$ cat src/rtl/uart_rx_deframer.sv
// -----------------------------------------------------------------------------
// uart_rx_deframer
//
// Receive-side deframer for the APB UART. The serial input is oversampled at
// OVS ticks per bit. Each frame's start, data, optional parity and stop bits
// are checked, and one 12-bit status+data word is written into the RX FIFO per
// received frame.
//
// Optional feature macro: UART_RX_PARITY_EN
//   defined   : the PARITY state and parity checking are built.
//   undefined : parity_en_i/parity_odd_i are ignored, rx_data_o[8] is 0, and
//               break detection looks at the data bits only.
//
// Ports
//   clk_i         system clock
//   rst_ni        asynchronous active-low reset
//   baud_tick_i   oversample enable, one clk_i wide, OVS pulses per bit time
//   rx_i          asynchronous serial line, idle high
//   data_bits_i   00=5, 01=6, 10=7, 11=8 data bits
//   stop_bits_i   0 = one stop bit, 1 = two stop bits
//   parity_en_i   parity bit present
//   parity_odd_i  1 = odd parity, 0 = even parity
//   rx_full_i     RX FIFO full
//   rx_wr_o       FIFO write strobe, one clk_i wide
//   rx_data_o     [7:0] data, [8] parity err, [9] framing err, [10] break,
//                 [11] overrun
//   busy_o        high whenever the FSM is not in IDLE
// -----------------------------------------------------------------------------
module uart_rx_deframer #(
    parameter int unsigned OVS = 16
) (
    input  logic        clk_i,
    input  logic        rst_ni,
    input  logic        baud_tick_i,
    input  logic        rx_i,
    input  logic [1:0]  data_bits_i,
    input  logic        stop_bits_i,
    input  logic        parity_en_i,
    input  logic        parity_odd_i,
    input  logic        rx_full_i,
    output logic        rx_wr_o,
    output logic [11:0] rx_data_o,
    output logic        busy_o
);

    localparam int unsigned CW = $clog2(OVS);
    localparam logic [CW-1:0] HALF_M1 = CW'(OVS / 2 - 1);
    localparam logic [CW-1:0] FULL_M1 = CW'(OVS - 1);

    typedef enum logic [2:0] {
        S_IDLE,
        S_START,
        S_DATA,
        S_PARITY,
        S_STOP,
        S_WAIT_HIGH
    } state_t;

    state_t r_state, w_state_nxt;

    logic          r_rx_meta, r_rx_sync;
    logic [CW-1:0] r_cnt;
    logic [2:0]    r_bit_cnt;
    logic [7:0]    r_shift;
    logic [1:0]    r_dbits;
    logic          r_two_stop;
    logic          r_stop_idx;
    logic          r_frm_err;
    logic          r_ovr_pend;
    logic          r_rx_wr;
    logic [11:0]   r_rx_data;

    logic w_half, w_full, w_last_bit;
    logic w_cnt_clr, w_start_det, w_data_smp, w_par_smp, w_stop_smp, w_final;
    logic w_par_en, w_par_bit, w_par_err;
    logic w_frm, w_brk;

    // Two-flop synchronizer; resets to the idle (high) line level so a reset
    // never looks like a start bit.
    always_ff @(posedge clk_i or negedge rst_ni) begin
        if (!rst_ni) begin
            r_rx_meta <= 1'b1;
            r_rx_sync <= 1'b1;
        end else begin
            // NOTE: sequential state uses non-blocking assignments so every
            // flop samples the pre-edge value; blocking here would collapse
            // the two synchronizer stages into one.
            r_rx_meta <= rx_i;
            r_rx_sync <= r_rx_meta;
        end
    end

    assign w_half     = (r_cnt == HALF_M1);
    assign w_full     = (r_cnt == FULL_M1);
    assign w_last_bit = (r_bit_cnt == (3'd4 + {1'b0, r_dbits}));

    // State register
    always_ff @(posedge clk_i or negedge rst_ni) begin
        if (!rst_ni) r_state <= S_IDLE;
        else         r_state <= w_state_nxt;
    end

    // Next-state and sample-enable decode. Everything here is qualified by
    // baud_tick_i, so all state and counter updates happen on tick edges.
    always_comb begin
        // NOTE: every signal gets a default before the case so no path
        // leaves one unassigned, which would otherwise infer a latch.
        w_state_nxt = r_state;
        w_cnt_clr   = 1'b0;
        w_start_det = 1'b0;
        w_data_smp  = 1'b0;
        w_par_smp   = 1'b0;
        w_stop_smp  = 1'b0;
        w_final     = 1'b0;
        if (baud_tick_i) begin
            unique case (r_state)
                S_IDLE: begin
                    w_cnt_clr = 1'b1;
                    if (!r_rx_sync) begin
                        w_start_det = 1'b1;
                        w_state_nxt = S_START;
                    end
                end
                S_START: begin
                    if (w_half) begin
                        w_cnt_clr   = 1'b1;
                        // A high line at mid-bit means the start was a glitch.
                        w_state_nxt = r_rx_sync ? S_IDLE : S_DATA;
                    end
                end
                S_DATA: begin
                    if (w_full) begin
                        w_cnt_clr  = 1'b1;
                        w_data_smp = 1'b1;
                        if (w_last_bit) w_state_nxt = w_par_en ? S_PARITY : S_STOP;
                    end
                end
`ifdef UART_RX_PARITY_EN
                S_PARITY: begin
                    if (w_full) begin
                        w_cnt_clr   = 1'b1;
                        w_par_smp   = 1'b1;
                        w_state_nxt = S_STOP;
                    end
                end
`endif
                S_STOP: begin
                    if (w_full) begin
                        w_cnt_clr  = 1'b1;
                        w_stop_smp = 1'b1;
                        if (!(r_two_stop && !r_stop_idx)) begin
                            w_final     = 1'b1;
                            w_state_nxt = r_rx_sync ? S_IDLE : S_WAIT_HIGH;
                        end
                    end
                end
                S_WAIT_HIGH: begin
                    w_cnt_clr = 1'b1;
                    if (r_rx_sync) w_state_nxt = S_IDLE;
                end
                default: w_state_nxt = S_IDLE;
            endcase
        end
    end

`ifdef UART_RX_PARITY_EN
    logic r_par_en, r_par_odd, r_par_bit, r_par_err;

    always_ff @(posedge clk_i or negedge rst_ni) begin
        if (!rst_ni) begin
            r_par_en  <= 1'b0;
            r_par_odd <= 1'b0;
            r_par_bit <= 1'b0;
            r_par_err <= 1'b0;
        end else if (w_start_det) begin
            r_par_en  <= parity_en_i;
            r_par_odd <= parity_odd_i;
            r_par_bit <= 1'b0;
            r_par_err <= 1'b0;
        end else if (w_par_smp) begin
            r_par_bit <= r_rx_sync;
            // Unused upper shift bits are zero, so the XOR covers only the
            // received data bits.
            r_par_err <= (^r_shift) ^ r_rx_sync ^ r_par_odd;
        end
    end

    assign w_par_en  = r_par_en;
    assign w_par_bit = r_par_bit;
    assign w_par_err = r_par_err;
`else
    logic w_unused_par;
    assign w_unused_par = parity_en_i ^ parity_odd_i ^ w_par_smp;
    assign w_par_en     = 1'b0;
    assign w_par_bit    = 1'b0;
    assign w_par_err    = 1'b0;
`endif

    // Status of the frame as seen at the final stop sample.
    assign w_frm = r_frm_err | ~r_rx_sync;
    assign w_brk = w_frm & (r_shift == 8'h00) & ~w_par_bit;

    // Datapath: tick counter, frame configuration, shift register, stop
    // checking, and the FIFO write.
    always_ff @(posedge clk_i or negedge rst_ni) begin
        if (!rst_ni) begin
            r_cnt      <= '0;
            r_bit_cnt  <= '0;
            r_shift    <= '0;
            r_dbits    <= '0;
            r_two_stop <= 1'b0;
            r_stop_idx <= 1'b0;
            r_frm_err  <= 1'b0;
            r_ovr_pend <= 1'b0;
            r_rx_wr    <= 1'b0;
            r_rx_data  <= '0;
        end else begin
            r_rx_wr <= 1'b0;

            if (baud_tick_i) r_cnt <= w_cnt_clr ? '0 : r_cnt + CW'(1);

            if (w_start_det) begin
                r_dbits    <= data_bits_i;
                r_two_stop <= stop_bits_i;
                r_bit_cnt  <= '0;
                r_shift    <= '0;
                r_stop_idx <= 1'b0;
                r_frm_err  <= 1'b0;
            end

            if (w_data_smp) begin
                r_shift[r_bit_cnt] <= r_rx_sync;
                r_bit_cnt          <= r_bit_cnt + 3'd1;
            end

            if (w_stop_smp) begin
                r_stop_idx <= 1'b1;
                if (!r_rx_sync) r_frm_err <= 1'b1;
            end

            // The write strobe lands on the clk_i cycle after the final stop
            // sample; a full FIFO drops the frame and flags the next write.
            if (w_final) begin
                if (!rx_full_i) begin
                    r_rx_wr    <= 1'b1;
                    r_rx_data  <= {r_ovr_pend, w_brk, w_frm, w_par_err, r_shift};
                    r_ovr_pend <= 1'b0;
                end else begin
                    r_ovr_pend <= 1'b1;
                end
            end
        end
    end

    assign rx_wr_o   = r_rx_wr;
    assign rx_data_o = r_rx_data;
    assign busy_o    = (r_state != S_IDLE);

endmodule

$ cat config.mk
export PLATFORM = asap7
export DESIGN_NAME = uart_rx_deframer
export DESIGN_NICKNAME = d
export VERILOG_FILES = /design/src/rtl/uart_rx_deframer.sv
export SDC_FILE = /design/constraint.sdc
export NUM_CORES = 1
export LEC_CHECK = 0
export ABC_AREA = 1
export ABC_CLOCK_PERIOD_IN_PS = 240
export BUFFER_PORTS_ARGS = -buffer_cell BUFx4_ASAP7_75t_R
export CAP_MARGIN = 10
export CORE_AREA = 1 1 10.3 10.5
export CORNER = TC
export CTS_BUF_LIST = BUFx2_ASAP7_75t_R BUFx4_ASAP7_75t_R BUFx8_ASAP7_75t_R
export DETAILED_ROUTE_END_ITERATION = 16
export DIE_AREA = 0 0 11.3 11.5
export PLACE_DENSITY = 0.72
export SETUP_SLACK_MARGIN = 15.0
export SLEW_MARGIN = 30
export SYNTH_ARGS = -nofsm -noshare
export SYNTH_HDL_FRONTEND = slang
export SYNTH_SLANG_ARGS = --single-unit
$ cat constraint.sdc
# times in ps, capacitances in fF
create_clock -name clk_i -period 240 [get_ports clk_i]
set_clock_uncertainty 5 [all_clocks]
set_input_delay 24 -clock clk_i [delete_from_list [all_inputs] [get_ports clk_i]]
set_output_delay 24 -clock clk_i [all_outputs]
set_load 1 [all_outputs]
# Word level (Yosys, flattened, before mapping)
# Cells that the tools add are included.
classes:
  n_mux: 41
  n_lt_le_gt_ge: 2
  bitwise: 4
  n_reduce_logical: 12
  add_sub_neg: 3
  n_eq_ne: 14
ops:
  columns: ["op", "n"]
  rows:
  - ["3-bit 2-to-1 mux", 10]
  - ["1-bit 2-to-1 mux", 23]
  - ["8-bit 2-to-1 mux", 2]
  - ["3-bit case mux with 5 select lines", 1]
  - ["2-bit inequality test, second input constant", 7]
  - ["8-bit bitwise mux", 1]
  - ["8-bit zero test", 1]
  - ["8-bit AND reduction", 1]
  - ["3-bit == test, second input constant", 2]
  - ["4-bit by 1-bit adder with 4-bit output, second input constant", 1]
  - ["4-bit by 3-bit == test with 1-bit output, second input constant", 1]
  - ["4-bit == test, second input constant", 1]
  - ["3-bit by 4-bit less-than comparator with 1-bit output, second input constant", 1]
  - ["4-bit 2-to-1 mux", 1]
  - ["2-bit nonzero test", 2]
  - ["2-bit OR reduction", 2]
  - ["3-bit by 1-bit adder with 3-bit output, second input constant", 1]
  - ["3-bit by 2-bit adder with 3-bit output, first input constant", 1]
  - ["1-bit demux with 3-bit select", 1]
  - ["3-bit by 1-bit == test with 1-bit output, second input constant", 1]
  - ["3-bit by 2-bit == test with 1-bit output, second input constant", 1]
  - ["3-bit == test", 1]
  - ["3-bit by 1-bit >= comparator with 1-bit output, second input constant", 1]
  - ["3-bit zero test", 1]
  - ["9 further kinds", 11]
word_totals:
  out_inout_bits: 14
  ff_bits: 38
  inputBits: 10

# Longest topological paths before layout
depth:
  depth_word: 7
  ltp_mapped: 8
  depth_no_buf: 8

# Worst setup path after synthesis
# OpenSTA, ideal clock, no wires.
synth_path:
  path_type: "reg2reg"
  from: "register r_cnt[0]"
  to: "register r_rx_data[1], in the netlist rx_data_o[1]"
  path_slack_ps: -18.8
  t_required_ps: 206.4
  t_arrival_ps: 225.1
  stages_incl_launch_ff: 8
  setup_time_ps: 28.6
  period_less_slack_ps: 258.8
  path_cell_list: "DFFASRHQNx1 > NOR2x2 > NAND2x2 > INVx1 > NAND2x1 > OR4x1 > BUFx6f > OAI21x1"
synth_between:
  elab_chain_len: 5
synth_lines:
  columns: ["element", "line", "rtl"]
  rows:
  - ["start: declaration", "62", "logic [CW-1:0] r_cnt;"]
  - ["start signal: assignment", "220", "if (baud_tick_i) r_cnt <= w_cnt_clr ? '0 : r_cnt + CW'(1);"]
  - ["4-bit == test", "94", "assign w_full = (r_cnt == FULL_M1);"]
  - ["1-bit 2-to-1 mux", "148", "if (w_full) begin"]
  - ["1-bit 2-to-1 mux", "116", "unique case (r_state)"]
  - ["1-bit 2-to-1 mux", "115", "if (baud_tick_i) begin"]
  - ["2-bit AND reduction (no line)", null, null]
  - ["end signal: assignment", "246", "r_rx_data <= {r_ovr_pend, w_brk, w_frm, w_par_err, r_shift};"]
  - ["end: declaration", "71", "logic [11:0] r_rx_data;"]
# Every way passes these cells.
# A chain may end at the register's enable or synchronous reset.

# Final worst setup path
layout_path:
  from: "register r_state[1]"
  to: "register r_rx_data[5], in the netlist rx_data_o[5]"
layout_between:
  elab_chain_len: 4
layout_lines:
  columns: ["element", "line", "rtl"]
  rows:
  - ["start: declaration", "59", "state_t r_state, w_state_nxt;"]
  - ["start signal: assignment", "100", "else r_state <= w_state_nxt;"]
  - ["3-bit == test", "116", null]
  - ["1-bit 2-to-1 mux", "116", null]
  - ["1-bit 2-to-1 mux", "115", null]
  - ["2-bit AND reduction (no line)", null, null]
# Every way passes these cells.

==> summary.txt <==
Pin count of the biggest net entering global routing = 37
Slew HR = 0.5203
Pleak = 35.74 nW
Tmin final = 261.8 ps
Post-layout worst setup margin = -21.80 ps
Cell taking the most area after synthesis = DFFASRHQNx1
DIE HEIGHT = 11.50 um
Root buffer cell = BUFx2
IR drop worst, VDD = 5.122 mV
Clock slew at reported path FFs = 38 ps
Ant. Diodes = 0
Comb power frac = 0.604
Vias in the first global route = 2148
CTS tree = done
Post-synthesis xor/xnor area fraction = 0.01437
Clock Latency Late Sink = 54 ps
Syn_area_per_cell = 0.1437 um^2
Power Density = 16510 nW/um^2
First-pass GRT wire length = 952 um
Simple-Gate Fraction of Synth Area = 0.2525
M3 wire length = 277 um
Setup Viol. Count Final = 28
Sequential Power Share = 0.268
Crit path DAT = 309 ps
Final GP Congestion = 0.5280
Grt total ovfl = 0
DRC = 0
Worst slew pin tran = 153.5 ps
M4 wire length = 34 um
Status = finished, violations left
Proportion of layout cells with a drive suffix above 1 = 0.3553
# rows = 34
Worst EP required = 287 ps
Antenna viol nets, final = 0
Compound-gate portion of the synthesized area = 0.2220
Full die area = 130.0 um^2
RSZ-0062 raised after global routing = yes
PortBufs = 20
H-tree Lvls = 2
IO Count = 24
CP max FO = 6
Max cap viols = 0
FMAX = 3.820 GHz
Place WS = -14.39 ps
Mapped cell area = 33.49 um^2
DR pass1 iterations = 4
Switching share of power = 0.4434
DP HPWL = 408.6 um
Synth area leaders = DFFASRHQNx1 (43%), OAI21x1 (14%), NAND2x1 (7.8%), NOR2x1 (5.5%), AOI21x1 (3.8%)
Max clock buf depth = 2
1st-iter DRT viols = 39
Failing checks = negative setup slack
Synth Warn # = 1
Combinational family with the most area after synthesis = simple AND/OR/NAND/NOR gates
Register area share after synthesis = 0.4301
Yosys cell types = 31
Final hold violations = 0
Via count = 2290
Gr usage total = 0.05569
Synth Register Bits = 38
NetSw = 0.3305 mW
Internal = 0.4147 mW
Num CTS Buffers = 5
Adder-Cell Fraction of Synth Area = 0
Post-DR vias/cell = 5.492
Max Slew Vio Count = 0
Final WL = 550 um
Sink Count = 38
Mapped Cells = 233
DR WL/cell = 1.319 um
Startpoint Class = flip-flop
Die width = 11.30 um
Total chip power = 0.7452 mW
Area grow syn2layout = 34.79%
Worst Hold Class = in2reg
Setup CP Type = reg2reg
Final-stage net count = 358
M2 WL = 224 um
Ratio of final minimum period to clock period = 1.091
Clk pwr share = 0.128
Starting density of the core = 0.3951
Core footprint = 84.77 um^2
Hold slack = 2.785 ps
Final core utilization = 0.5325
Post-synth top area share = 0.4301
CP endpoint kind = flip-flop
-- path summary, 6_finish.rpt --
check                      slack (ps)  cells after the start                       end                   start
min reg2reg                        42                      1       r_rx_sync$_DFF_PN1_     r_rx_meta$_DFF_PN1_
max                               -22                      9  rx_data_o[5]$_DFFE_PN0P_  r_state[1]$_DFFE_PN0P_
min in group asynchronous          19                      5       r_rx_meta$_DFF_PN1_                  rst_ni
max reg2reg                       -22                      9  rx_data_o[5]$_DFFE_PN0P_  r_state[1]$_DFFE_PN0P_
min                                 3                      3    r_two_stop$_DFFE_PN0P_             stop_bits_i
max in group asynchronous         137                      5       r_frm_err$_DFF_PN0_                  rst_ni
-- routing by layer --
metal / part of all wire / global-route usage
M5: 0.024 / 0.01646
M2: 0.41 / 0.1316
M6: 0 / 0
M4: 0.062 / 0.01484
M7: 0 / 0
M3: 0.50 / 0.1100
-- kinds of logic after synthesis --
| family | Yosys count |
|---|---|
| and+or+nand+nor | 84 |
| DFF | 38 |
| other | 2 |
| AOI/OAI and AO/OA | 66 |
| xor gates and xnor gates | 3 |
| buffers and inverters | 40 |
-- power groups by stage --
stage	combinational, mW	clock (mW)	sequential, mW
after floorplan	0.295	0	0.215
after global placement	0.405	0	0.204
after detailed placement	0.408	0	0.206
after CTS	0.448	0.0964	0.200
after global routing	0.472	0.102	0.202
final	0.450	0.0951	0.200
-- layout make-up --
class                      count  area, um^2
tie                           39       1.706
inverter                      30       1.429
timing repair buffer          80       7.859
tap                           68       1.983
clock buffer                   5      0.3645
sequential                    38       14.41
fill                         439       39.63
clock inverter                 3      0.2479
multi-input combinational    154       17.15
-- worst max-delay path: stages, from the launching register on --
cell,delay [ps]
DFFASRHQNx1,66
BUFx6f,23
BUFx6f,17
NAND2x2,10
NOR2x2,21
INVx2,9
OR4x2,48
BUFx6f,26
OAI21x1,16
OAI21x1,13
-- through the flow --
step | instances | instance area [um^2] | TNS (ps)
after floorplan | 270 | 35.69 | -270.6
after global placement | 382 | 41.60 | -70.00
after detailed placement | 382 | 41.60 | -87.58
after CTS | 413 | 44.64 | -352.5
after global routing | 417 | 45.14 | -587.2
final | 417 | 45.14 | -355.5
-- flip-flops by register name (all words and copies together), names as in the netlist --
signal	count
r_bit_cnt	3
r_cnt	4
r_dbits	2
r_frm_err	1
r_ovr_pend	1
r_rx_meta	1
r_rx_sync	1
r_shift	8
r_state	3
r_stop_idx	1
r_two_stop	1
rx_data_o	11
rx_wr_o	1
-- Yosys cell counts --
cell type and count:
OAI21x1 40, DFFASRHQNx1 38, NAND2x1 30, INVx1 27, NOR2x1 21, AOI21x1 11
AO21x1 10, OR3x1 10, BUFx6f 4, NAND2x2 4, NAND3x1 4, NOR2x2 4
AND2x2 3, AND4x1 3, BUFx2 3, INVx2 3, OA21x2 2, OAI22x1 2
XOR2x2 2, AND2x4 1, AND3x1 1, BUFx12f 1, BUFx3 1, BUFx4f 1
NAND3x2 1, OA211x2 1, OR4x1 1, OR4x2 1, TIEHIx1 1, TIELOx1 1
XNOR2x2 1
-- cells in the final DEF (no fill, tap or decap) --
master	instances
OR4x1	1
AOI21x1	11
NAND3x2	2
NOR2x2	9
NOR2x1	16
XOR2x2	2
BUFx4	20
OA21x2	2
NAND2x1	27
TIEHIx1	38
DFFASRHQNx1	38
OAI22x1	2
XNOR2x2	1
INVx4	1
INVx1	24
AND4x1	2
TIELOx1	1
AO21x1	10
INVx5	1
OR3x1	10
AND3x1	1
OR4x2	1
AND4x2	1
OAI21x1	40
BUFx2	22
OA211x2	1
INVx3	2
NAND2x2	7
BUFx3	29
AND2x4	1
BUFx6f	14
AND2x2	3
INVx2	5
NAND3x1	4
-- timing repair --
action,in CTS,in global routing
pin swaps,17,9
setup endpoints to repair,37,36
setup buffers,8,0
hold buffers,14,3
gates cloned,1,1
gates resized for setup,9,6
hold endpoints to repair,47,11
No activity file was read; power rests on OpenSTA's default activity.
